===== src/rtl/hazard_ctrl.sv =====
// hazard_ctrl: pipeline hazard controller for the 5-stage MIPS datapath.
// Produces the EX operand forward selects and detects load-use hazards.
// It also stalls the front end while the multi-cycle mult/div unit is busy,
// and flushes IF/ID and ID/EX when a branch or jump in EX is taken.
// Optional build macro HAZARD_STATS_EN adds two saturating event counters,
// stall_cycles and flush_events.
//
// MDU FSM states
//   state | meaning
//   IDLE  | no mult/div outstanding; the front end runs unless lu or a branch intervenes
//   BUSY  | mult/div occupying EX; the front end is stalled until cnt_q reaches 0
module hazard_ctrl #(
    parameter int MDU_LATENCY = 4,
    parameter int CNT_W       = 6
) (
    input  logic        clk,
    input  logic        rst_n,
    input  logic [4:0]  ID_rs,
    input  logic [4:0]  ID_rt,
    input  logic [4:0]  EX_rs,
    input  logic [4:0]  EX_rt,
    input  logic        EX_MemRead,
    input  logic [4:0]  EX_WriteReg,
    input  logic        MEM_RegWrite,
    input  logic [4:0]  MEM_WriteReg,
    input  logic        WB_RegWrite,
    input  logic [4:0]  WB_WriteReg,
    input  logic        ID_mdu_start,
    input  logic        EX_branch_taken,
    output logic [1:0]  forwardA,
    output logic [1:0]  forwardB,
    output logic        PC_write,
    output logic        IFID_write,
    output logic        IFID_flush,
    output logic        IDEX_flush,
    output logic        mdu_busy
`ifdef HAZARD_STATS_EN
    ,
    output logic [31:0] stall_cycles,
    output logic [31:0] flush_events
`endif
);

    localparam logic [0:0] ST_IDLE = 1'b0;
    localparam logic [0:0] ST_BUSY = 1'b1;

    // A single-cycle MDU never needs a stall, so BUSY is only reachable when the latency is above 1.
    localparam bit MDU_MULTI = (MDU_LATENCY > 1);
    // The start cycle is one MDU cycle, so the counter is loaded with MDU_LATENCY-2.
    // This gives MDU_LATENCY-1 cycles in BUSY.
    localparam logic [CNT_W-1:0] CNT_LOAD = CNT_W'((MDU_LATENCY > 1) ? (MDU_LATENCY - 2) : 0);

    logic [0:0]       state_q, state_d;
    logic [CNT_W-1:0] cnt_q, cnt_d;

    logic [1:0] fwd_a, fwd_b;
    logic       lu;
    logic       pc_write_c, ifid_write_c, ifid_flush_c, idex_flush_c;

    // Forward selects: a MEM-stage producer beats a WB-stage producer, and $zero is never forwarded.
    always_comb begin
        fwd_a = 2'b00;
        if (MEM_RegWrite && (MEM_WriteReg != 5'd0) && (MEM_WriteReg == EX_rs)) begin
            fwd_a = 2'b10;
        end else if (WB_RegWrite && (WB_WriteReg != 5'd0) && (WB_WriteReg == EX_rs)) begin
            fwd_a = 2'b01;
        end
        fwd_b = 2'b00;
        if (MEM_RegWrite && (MEM_WriteReg != 5'd0) && (MEM_WriteReg == EX_rt)) begin
            fwd_b = 2'b10;
        end else if (WB_RegWrite && (WB_WriteReg != 5'd0) && (WB_WriteReg == EX_rt)) begin
            fwd_b = 2'b01;
        end
    end

    // Load-use detection: a load in EX whose destination is read by the instruction in ID.
    always_comb begin
        lu = EX_MemRead && (EX_WriteReg != 5'd0) &&
             ((EX_WriteReg == ID_rs) || (EX_WriteReg == ID_rt));
    end

    // Front-end control, priority branch > MDU stall > load-use.
    always_comb begin
        pc_write_c   = 1'b1;
        ifid_write_c = 1'b1;
        ifid_flush_c = 1'b0;
        idex_flush_c = 1'b0;
        if (EX_branch_taken) begin
            ifid_flush_c = 1'b1;
            idex_flush_c = 1'b1;
        end else if (state_q == ST_BUSY) begin
            pc_write_c   = 1'b0;
            ifid_write_c = 1'b0;
            idex_flush_c = 1'b1;
        end else if (lu) begin
            pc_write_c   = 1'b0;
            ifid_write_c = 1'b0;
            idex_flush_c = 1'b1;
        end
    end

    // MDU next-state and down-counter. A start is only accepted in IDLE on a cycle where the start instruction really advances.
    always_comb begin
        state_d = state_q;
        cnt_d   = cnt_q;
        if (state_q == ST_IDLE) begin
            if (ID_mdu_start && !lu && !EX_branch_taken && MDU_MULTI) begin
                state_d = ST_BUSY;
                cnt_d   = CNT_LOAD;
            end
        end else begin
            if (cnt_q == '0) begin
                state_d = ST_IDLE;
            end else begin
                cnt_d = cnt_q - 1'b1;
            end
        end
    end

    // MDU state and counter registers.
    always_ff @(posedge clk or negedge rst_n) begin
        if (!rst_n) begin
            state_q <= ST_IDLE;
            cnt_q   <= '0;
        end else begin
            state_q <= state_d;
            cnt_q   <= cnt_d;
        end
    end

    assign forwardA   = fwd_a;
    assign forwardB   = fwd_b;
    assign PC_write   = pc_write_c;
    assign IFID_write = ifid_write_c;
    assign IFID_flush = ifid_flush_c;
    assign IDEX_flush = idex_flush_c;
    assign mdu_busy   = (state_q == ST_BUSY);

`ifdef HAZARD_STATS_EN
    logic [31:0] stall_cycles_q, stall_cycles_d;
    logic [31:0] flush_events_q, flush_events_d;

    // Saturating event counters. They count stalled PC cycles and cycles with an IF/ID flush.
    always_comb begin
        stall_cycles_d = stall_cycles_q;
        flush_events_d = flush_events_q;
        if (!pc_write_c && (stall_cycles_q != 32'hFFFF_FFFF)) begin
            stall_cycles_d = stall_cycles_q + 32'd1;
        end
        if (ifid_flush_c && (flush_events_q != 32'hFFFF_FFFF)) begin
            flush_events_d = flush_events_q + 32'd1;
        end
    end

    // Counter registers, cleared by reset.
    always_ff @(posedge clk or negedge rst_n) begin
        if (!rst_n) begin
            stall_cycles_q <= '0;
            flush_events_q <= '0;
        end else begin
            stall_cycles_q <= stall_cycles_d;
            flush_events_q <= flush_events_d;
        end
    end

    assign stall_cycles = stall_cycles_q;
    assign flush_events = flush_events_q;
`endif

endmodule


===== config.mk =====
export PLATFORM = ihp-sg13g2
export DESIGN_NAME = hazard_ctrl
export DESIGN_NICKNAME = d
export VERILOG_FILES = /design/src/rtl/hazard_ctrl.sv
export SDC_FILE = /design/constraint.sdc
export NUM_CORES = 1
export LEC_CHECK = 0
export BUFFER_PORTS_ARGS = -buffer_cell sg13g2_buf_4
export CAP_MARGIN = 20
export CORE_AREA = 20 20 83 86
export DETAILED_ROUTE_END_ITERATION = 6
export DIE_AREA = 0 0 103 106
export HOLD_SLACK_MARGIN = 0.12
export PLACE_DENSITY = 0.72
export SLEW_MARGIN = 20
export SYNTH_ARGS = -nofsm -noshare
export SYNTH_HDL_FRONTEND = slang
export SYNTH_SLANG_ARGS = --single-unit

===== constraint.sdc =====
create_clock -name clk -period 2.7 [get_ports clk]
set_input_delay 0 -clock clk [delete_from_list [all_inputs] [get_ports clk]]
set_output_delay 0 -clock clk [all_outputs]
set_load 0.01 [all_outputs]

==> results of run 1 <==
state kept, by name (all words and copies together) (netlist names):
register	flops
cnt_q	6
mdu_busy	1
cell type report:
cell class | instances | area (um2) | area share, %
Multi-Input combinational cell | 84 | 992.5 | 46.75
Timing Repair Buffer | 52 | 749.3 | 35.30
Sequential cell | 7 | 342.9 | 16.15
Clock buffer | 3 | 27.22 | 1.282
Clock inverter | 1 | 5.443 | 0.2564
Inverter | 1 | 5.443 | 0.2564
cells by family after synthesis:
family / Yosys count / share of synthesized area (%)
and+or+nand+nor: 39 / 29.69
AOI/OAI and AO/OA: 15 / 11.18
xor gates and xnor gates: 30 / 31.96
buffers and inverters: 4 / 1.997
DFF: 7 / 25.17
synthesized netlist by cell type:
master | count | area [um2]
xor2_1 | 24 | 348.4
o21ai_1 | 10 | 90.72
dfrbpq_1 | 7 | 342.9
nor2b_1 | 6 | 54.43
or4_1 | 6 | 87.09
xnor2_1 | 6 | 87.09
nand3_1 | 5 | 45.36
a21o_1 | 4 | 50.80
nand2b_1 | 4 | 36.29
nor4_1 | 4 | 43.55
buf_1 | 3 | 21.77
nand2_1 | 3 | 21.77
nor2_1 | 3 | 21.77
nor3_2 | 3 | 48.99
or2_1 | 3 | 27.22
a22oi_1 | 1 | 10.85
and2_1 | 1 | 9.072
inv_1 | 1 | 5.443
nor3_1 | 1 | 9.072
per-stage QoR:
step,power (mW),instance area [um2]
final,0.4639,2123
after global routing,0.4923,2123
after CTS,0.4642,2123
after detailed placement,0.4152,2074
after global placement,0.4090,2074
after floorplan,0.3246,1363
worst reg2reg max path, stage delays in order, from the launching register on:
cell	delay [ns]
dfrbpq_1	0.21
or4_1	0.27
nor3_2	0.08
nand2b_1	0.14
o21ai_1	0.09
a21o_1	0.11
worst min-delay path by stage:
stage | start | to | slack, ns | depth (start not counted)
finish | EX_branch_taken | IFID_flush | 0.14 | 2
floorplan | EX_branch_taken | IFID_flush | 0.07 | 1
global placement | EX_branch_taken | IFID_flush | 0.14 | 2
global route | EX_branch_taken | IFID_flush | 0.15 | 2
CTS | EX_branch_taken | IFID_flush | 0.14 | 2
detailed placement | EX_branch_taken | IFID_flush | 0.14 | 2
where the power goes:
| group | internal, mW | switching [mW] |
|---|---|---|
| Combinational | 0.117 | 0.0943 |
| Sequential | 0.188 | 0.0157 |
| Clock | 0.0231 | 0.0258 |
| Total | 0.328 | 0.136 |
per-layer routing:
metal   share of wire (%)  GRT usage (%)  up-vias  routed length (um)
Metal4                1.9        0.09195        0                  73
Metal3                 46          7.900       15                1762
Metal5                  0              0        -                   0
Metal2                 52          13.24      367                2016
Metal1                  -              -      444                   -
==> results.yml, run 1 <==
cts:
  post_cts_resized: 0
  clk_pin_slew_ns: 0.05
  clock-sinks: 7
  cts_setup_buffers: 0
  ctsHoldBuffers: 1
  clock_latency_ns: 0.15
  root_buffer: "buf_2"
  h-tree-depth: 1
  cts.path.max_buffers: 2
  cts_buffers: 3
  cts_tree: "done"
timing:
  finalSetupViolCount: 0
  whs_ns: 0.1367
  rsz0062_at_grt: "false"
  max_freq_mhz: 994.2
  period_share_pct: 37.25
  setup_ws_ns: 1.694
  slew-limit-headroom_pct: 90.73
  fin_skew_ns: 0.0006588
  drv_fanout: 0
  hold_viol: 0
  worst_slew_pin_slew_ns: 0.2323
  period_needed_ns: 1.006
  timing.setup.tns_ns: 0
  drv_slew: 0
layout:
  final_util_pct: 56.25
  nFillCells: 217
  layout_commonest_cell: "buf_4"
  area_delta_synth_final_pct: 55.79
  nets: 191
  fin_cells: 148
  drive_gt1_share_pct: 37.84
  n_antenna_cell: 0
  final_cell_mix: "50 x buf_4, 24 x xor2_1, 10 x o21ai_1"
critical_path:
  endpoint: "cnt_q[2]"
  required_ns: 2.74
  startpoint: "cnt_q[0]"
  r2r_cells: 5
  worstPathCellList: "or4_1 > nor3_2 > nand2b_1 > o21ai_1 > a21o_1"
  crit_cells: 5
  reg2reg_slack_ns: 1.69
  max_stage_delay_ns: 0.27
  crit_family: "simple AND/OR/NAND/NOR gates"
  timing.rr.start: "cnt_q[0]"
  cp_max_fo: 5
  r2r_end: "cnt_q[2]"
  worstPathArrival_ns: 1.05
  crit_slowest_cell: "or4_1"
  worst_setup_path_start_kind: "flip-flop"
  critPathKind: "reg2reg"
  crit_path_end_kind: "flip-flop"
  critPathBufInv: 0
grt:
  grt_antenna_before_repair: 0
  grt_remaining_overflow: 0
  grt_pass1_wl_um: 5990
  grt_max_degree: 9
  grt_pass1_vias: 907
  track_usage_pct: 5.105
synth:
  seq_area_frac_synth_pct: 25.17
  ys_seq_elements: 7
  avgSynthCellArea_um2: 14.34
  syn_nets: 137
  ys_warn_count: 1
  yosys.cell_types.count: 19
  syn_area_mm2: 0.001363
  synthCells: 95
routing:
  viasPerCell: 5.581
  drt-total-wl_um: 3852
  wl_per_cell_um: 26.03
  ant_nets: 0
  drc: 0
  drtIter0Drc: 62
  detail_route.first_pass.iterations: 4
  vias: 826
floorplanning:
  core_area_mm2: 0.003774
  taps: 0
  dieWidth_um: 103
  die_area_mm2: 0.01092
  rows: 16
  initial_core_util_pct: 36.11
  num_io_pins: 51
  die_y_um: 106
outcome:
  status: "completed"
hold_path:
  hold_class: "in2out"
power_and_ir_drop:
  p_per_area_mw_per_mm2: 218.5
  ir_drop_uv: 708.9
  p_leak_nw: 118.9
place:
  dp_hpwl_um: 3425
  dp_slack_ns: 1.721
  dp.cells: 143
  globalplace.congestion: 0.6197
  portBuffers: 50
run:
  drv_cap: 0
No activity file was read; power rests on OpenSTA's default activity.
==> run 2: changes to the inputs <==
ABC_AREA = 1   (was unset)
PLACE_DENSITY = 0.78   (was 0.72)
clock period = 0.85 ns   (was 2.7 ns; I/O delays follow)
==> results.yml, run 2 <==
outcome:
  status: "finished, violations left"
  violations: "negative setup slack"
critical_path:
  crit_family: "simple AND/OR/NAND/NOR gates"
  critPathKind: "reg2reg"
  worstPathCellList: "nor2_2 > nand2b_2 > nor2_2 > inv_2 > nor2_2 > nand2b_2 > nand2_2 > nand2_2 > nand2_1 > nand2_1"
  crit_cells: 10
  crit_path_end_kind: "flip-flop"
  max_stage_delay_ns: 0.19
  required_ns: 0.89
  worstPathArrival_ns: 1.00
  endpoint: "cnt_q[1]"
  startpoint: "cnt_q[0]"
  reg2reg_slack_ns: -0.11
  r2r_cells: 10
  cpMostUsedCell: "nor2_2"
  crit_slowest_cell: "dfrbpq_2"
  timing.rr.start: "cnt_q[0]"
  cp_max_fo: 7
  critPathBufInv: 1
  r2r_end: "cnt_q[1]"
  worst_setup_path_start_kind: "flip-flop"
grt:
  grt_remaining_overflow: 0
  grt_pass1_vias: 996
  grt_antenna_before_repair: 0
  grt_pass1_wl_um: 6494
  track_usage_pct: 5.385
  grt_max_degree: 9
synth:
  synth_area_leaders: "dfrbpq_1 23%, xnor2_1 16%, xor2_1 14%"
  synth_common_cells: "19 x nand2_1, 16 x xnor2_1, 14 x xor2_1, 9 x nand3_1, 9 x nor2_1"
  avgSynthCellArea_um2: 12.80
  syn_area_mm2: 0.001471
  syn_nets: 157
  synth_top_cell_area_share_pct: 23.30
  seq_area_frac_synth_pct: 23.30
  synth_ff_type: "dfrbpq_1"
  synthCells: 115
  ys_seq_elements: 7
  synth_largest_area_cell: "dfrbpq_1"
  yosysMostFrequentCell: "nand2_1"
  ys_warn_count: 1
  yosys.cell_types.count: 21
cts:
  h-tree-depth: 1
  cts_buffers: 3
  clock_latency_ns: 0.15
  cts_tree: "done"
  clock-sinks: 7
  cts.path.max_buffers: 2
  root_buffer: "buf_2"
  clk_pin_slew_ns: 0.05
place:
  globalplace.congestion: 0.5573
  dp_hpwl_um: 3567
  portBuffers: 50
  placed_cell_area_mm2: 0.002281
routing:
  viasPerCell: 5.283
  drt-total-wl_um: 4060
  vias: 988
  drc: 0
  ant_nets: 0
  drtIter0Drc: 64
  wl_per_cell_um: 21.71
  detail_route.first_pass.iterations: 4
timing:
  rsz0062_at_grt: "true"
  slew-limit-headroom_pct: 91.30
  drv_fanout: 0
  setup_ws_ns: -0.1096
  period_share_pct: 112.9
  whs_ns: 0.1343
  finalSetupViolCount: 7
  drv_slew: 0
  worst_slew_pin_slew_ns: 0.2182
  fin_skew_ns: 0.001385
  period_needed_ns: 0.9596
  max_freq_mhz: 1042
  hold_viol: 0
layout:
  largest_reg_flops: 6
  top_register: "cnt_q"
  layout_commonest_cell: "buf_4"
  drive_gt1_share_pct: 41.18
  n_antenna_cell: 0
  area_delta_synth_final_pct: 62.39
  nets: 230
  final_cell_mix: "51 x buf_4, 18 x buf_1, 17 x nand2_1"
  nFillCells: 189
  final_area_mm2: 0.002390
floorplanning:
  die_area_mm2: 0.01092
  num_io_pins: 51
  initial_core_util_pct: 38.99
  taps: 0
  die_y_um: 106
  dieWidth_um: 103
  rows: 16
  core_area_mm2: 0.003774
hold_path:
  hold_class: "in2out"
  holdCritStartpoint: "EX_branch_taken"
power_and_ir_drop:
  p_per_area_mw_per_mm2: 761.6
  combPwrFrac_pct: 54.8
  p_clk_share_pct: 8.4
  seqPwrFrac_pct: 36.8
  p_switching_uw: 618.4
  sw_frac_of_total_pct: 33.98
  p_leak_nw: 109.2
  p_int_mw: 1.201
  ir_drop_uv: 5394
run:
  drv_cap: 0
==> run 2: cell types whose count changed after synthesis, moves of 6 or more <==
cell and change:
nand2_1 +16, xnor2_1 +10, xor2_1 -10, o21ai_1 -9
nand2_2 +7, a21oi_1 +6, nor2_1 +6, nor2b_1 -6
==> run 2: kinds of logic (layout without fill, tap and decap cells) <==
group           Yosys count  in the layout  synth area share, %
simple gates             59             59                36.00
xor+xnor                 30             30                29.59
buf+inv                  10             82                4.932
compound gates            9              9                6.165
flops                     7              7                23.30
==> run 2: worst min-delay path by stage <==
stage	to	slack, ns	depth (start not counted)
6_report	IFID_flush	0.13	2
5_1_grt	IFID_flush	0.14	2
4_1_cts	IFID_flush	0.14	2
3_5_place_dp	IFID_flush	0.14	2
3_3_place_gp	IFID_flush	0.13	2
2_1_floorplan	IFID_flush	0.07	1
==> run 2: cell type report <==
| cell class | instances | area, um2 | share of cell area, % |
|---|---|---|---|
| Clock inverter | 1 | 5.443 | 0.2278 |
| Multi-Input combinational cell | 98 | 1067 | 44.65 |
| Inverter | 7 | 45.36 | 1.898 |
| Sequential cell | 7 | 348.4 | 14.58 |
| Timing Repair Buffer | 71 | 896.3 | 37.51 |
| Clock buffer | 3 | 27.22 | 1.139 |
==> run 2: stage by stage <==
step	setup TNS [ns]	total power [mW]	setup WS [ns]	cells	util [%]
6_report	-0.6945	1.820	-0.1096	187	63.32
5_1_grt	-1.280	1.947	-0.1969	187	63.32
4_1_cts	-0.6497	1.766	-0.1061	185	62.64
3_5_place_dp	-0.6265	1.555	-0.09905	176	60.43
3_3_place_gp	-0.4918	1.533	-0.07532	176	60.43
2_1_floorplan	-0.07050	1.146	-0.01176	115	-
==> run 2: power by group through the flow <==
stage / clock [mW] / sequential (mW) / combinational, mW
floorplan: 0 / 0.683 / 0.462
global placement: 0 / 0.667 / 0.866
detailed placement: 0 / 0.672 / 0.883
CTS: 0.153 / 0.665 / 0.947
global route: 0.173 / 0.681 / 1.09
finish: 0.153 / 0.669 / 0.998
==> run 2: layer usage <==
layer   wire (um)  track usage [%]
Metal5          0                0
Metal2       2294            15.13
Metal4         57                0
Metal3       1708            7.571
==> run 2: repair_timing <==
item | CTS | global route
resized for setup | 2 | 3
pin swaps | 5 | 1
endpoints found under the hold margin | 7 | 0
setup endpoints to repair | 9 | 9
setup buffers | 4 | 2
hold buffers | 1 | 0
==> run 3: changes to the inputs <==
ABC_AREA = unset   (was 1)
CAP_MARGIN = 25   (was 20)
PLACE_DENSITY = 0.72   (was 0.78)
clock period = 1.1 ns   (was 0.85 ns; I/O delays follow)
==> results.yml, run 3 (synthesized netlist as in run 1, its figures left out) <==
layout:
  top_register: "cnt_q"
  nets: 191
  area_delta_synth_final_pct: 55.79
  n_antenna_cell: 0
  drive_gt1_share_pct: 37.84
  largest_reg_flops: 6
  layout_commonest_cell: "buf_4"
  final_cell_mix: "50 x buf_4, 24 x xor2_1, 10 x o21ai_1"
  final_util_pct: 56.25
floorplanning:
  taps: 0
  dieWidth_um: 103
  initial_core_util_pct: 36.11
  rows: 16
  core_area_mm2: 0.003774
  die_y_um: 106
  num_io_pins: 51
  die_area_mm2: 0.01092
grt:
  grt_max_degree: 8
  grt_antenna_before_repair: 0
  grt_remaining_overflow: 0
  track_usage_pct: 5.096
  grt_pass1_wl_um: 6062
  grt_pass1_vias: 861
critical_path:
  worst_setup_path_start_kind: "flip-flop"
  r2r_cells: 5
  r2r_end: "cnt_q[3]"
  max_stage_delay_ns: 0.27
  critPathBufInv: 0
  cp_max_fo: 5
  worstPathArrival_ns: 1.04
  reg2reg_slack_ns: 0.10
  required_ns: 1.14
  timing.rr.start: "cnt_q[0]"
  worstPathCellList: "or4_1 > nor3_2 > nand2b_1 > o21ai_1 > a21o_1"
  critPathKind: "reg2reg"
  crit_family: "simple AND/OR/NAND/NOR gates"
  crit_slowest_cell: "or4_1"
  crit_path_end_kind: "flip-flop"
routing:
  wl_per_cell_um: 26.10
  drt-total-wl_um: 3863
  wirelength_metal2_um: 2054
  wl_metal4_um: 58
  drc: 0
  ant_nets: 0
  viasPerCell: 5.554
  detail_route.first_pass.iterations: 4
  drtIter0Drc: 21
  route.metal3.wl_um: 1751
  vias: 822
timing:
  slew-limit-headroom_pct: 90.65
  period_needed_ns: 0.9954
  drv_fanout: 0
  fin_skew_ns: 0.001691
  rsz0062_at_grt: "false"
  drv_slew: 0
  finalSetupViolCount: 0
  worst_slew_pin_slew_ns: 0.2344
  period_share_pct: 90.49
  timing.setup.tns_ns: 0
  hold_viol: 0
  whs_ns: 0.1358
  max_freq_mhz: 1005
place:
  globalplace.congestion: 0.6101
  dp_hpwl_um: 3405
  portBuffers: 50
run:
  drv_cap: 0
hold_path:
  worstHoldEndpoint: "IFID_flush"
  hold_class: "in2out"
  hold_depth: 2
  holdCritStartpoint: "EX_branch_taken"
power_and_ir_drop:
  power_mw: 1.137
  ir_drop_uv: 2143
  p_per_area_mw_per_mm2: 535.4
  p_leak_nw: 119.7
cts:
  post_cts_resized: 0
  h-tree-depth: 1
  clock-sinks: 7
  cts_tree: "done"
  cts_buffers: 3
  clock_latency_ns: 0.15
  cts.path.max_buffers: 2
  clk_pin_slew_ns: 0.05
  root_buffer: "buf_2"
outcome:
  status: "completed"
==> run 3: changes by cell type in the layout (fill, tap and decap cells not counted), moves of 6 or more <==
cell | previous run | this run
buf_1 | 18 | 1
nand2_1 | 17 | 3
xnor2_1 | 16 | 6
xor2_1 | 14 | 24
nand2_2 | 9 | 0
o21ai_1 | 1 | 10
a21oi_1 | 6 | 0
nor2b_1 | 0 | 6
==> run 3: final cells by class <==
type,count,area (um2)
flip-flops and latches,7,342.9
inverters,1,5.443
clock inverters,1,5.443
fillers,222,1651
clock buffers,3,27.22
repair buffers,52,749.3
multi-input cells,84,992.5
==> run 3: worst max path at each step <==
stage | start | endpoint | cells past startpoint
after CTS | cnt_q[0] | cnt_q[3] | 5
after floorplan | cnt_q[0] | cnt_q[3] | 5
after detailed placement | cnt_q[0] | cnt_q[3] | 5
after global placement | cnt_q[0] | cnt_q[3] | 5
after global routing | cnt_q[0] | cnt_q[3] | 5
final | cnt_q[0] | cnt_q[3] | 5
==> run 3: through the flow <==
stage	std cells	area, um2	worst slack [ns]
global route	148	2123	0.05884
finish	148	2123	0.1046
global placement	143	2074	0.1485
CTS	148	2123	0.1081
detailed placement	143	2074	0.1327
floorplan	95	1363	0.2014
==> run 3: repair_timing <==
action / in CTS / in global routing
hold endpoints to repair: 7 / 0
hold buffers: 1 / 0
endpoints found under the setup margin: 0 / 0
setup buffers: 0 / 0
==> run 3: where the power goes <==
| group | switching [mW] | internal (mW) |
|---|---|---|
| Sequential | 0.0539 | 0.461 |
| Clock | 0.0613 | 0.0566 |
| Combinational | 0.216 | 0.287 |
| Total | 0.331 | 0.805 |
==> run 3: routing by layer <==
metal / part of all wire [%] / vias up / GRT usage, %
Metal5: 0 / - / 0
Metal4: 1.5 / 0 / 0.1379
Metal3: 45 / 15 / 7.900
Metal2: 53 / 365 / 13.15
Metal1: - / 442 / -
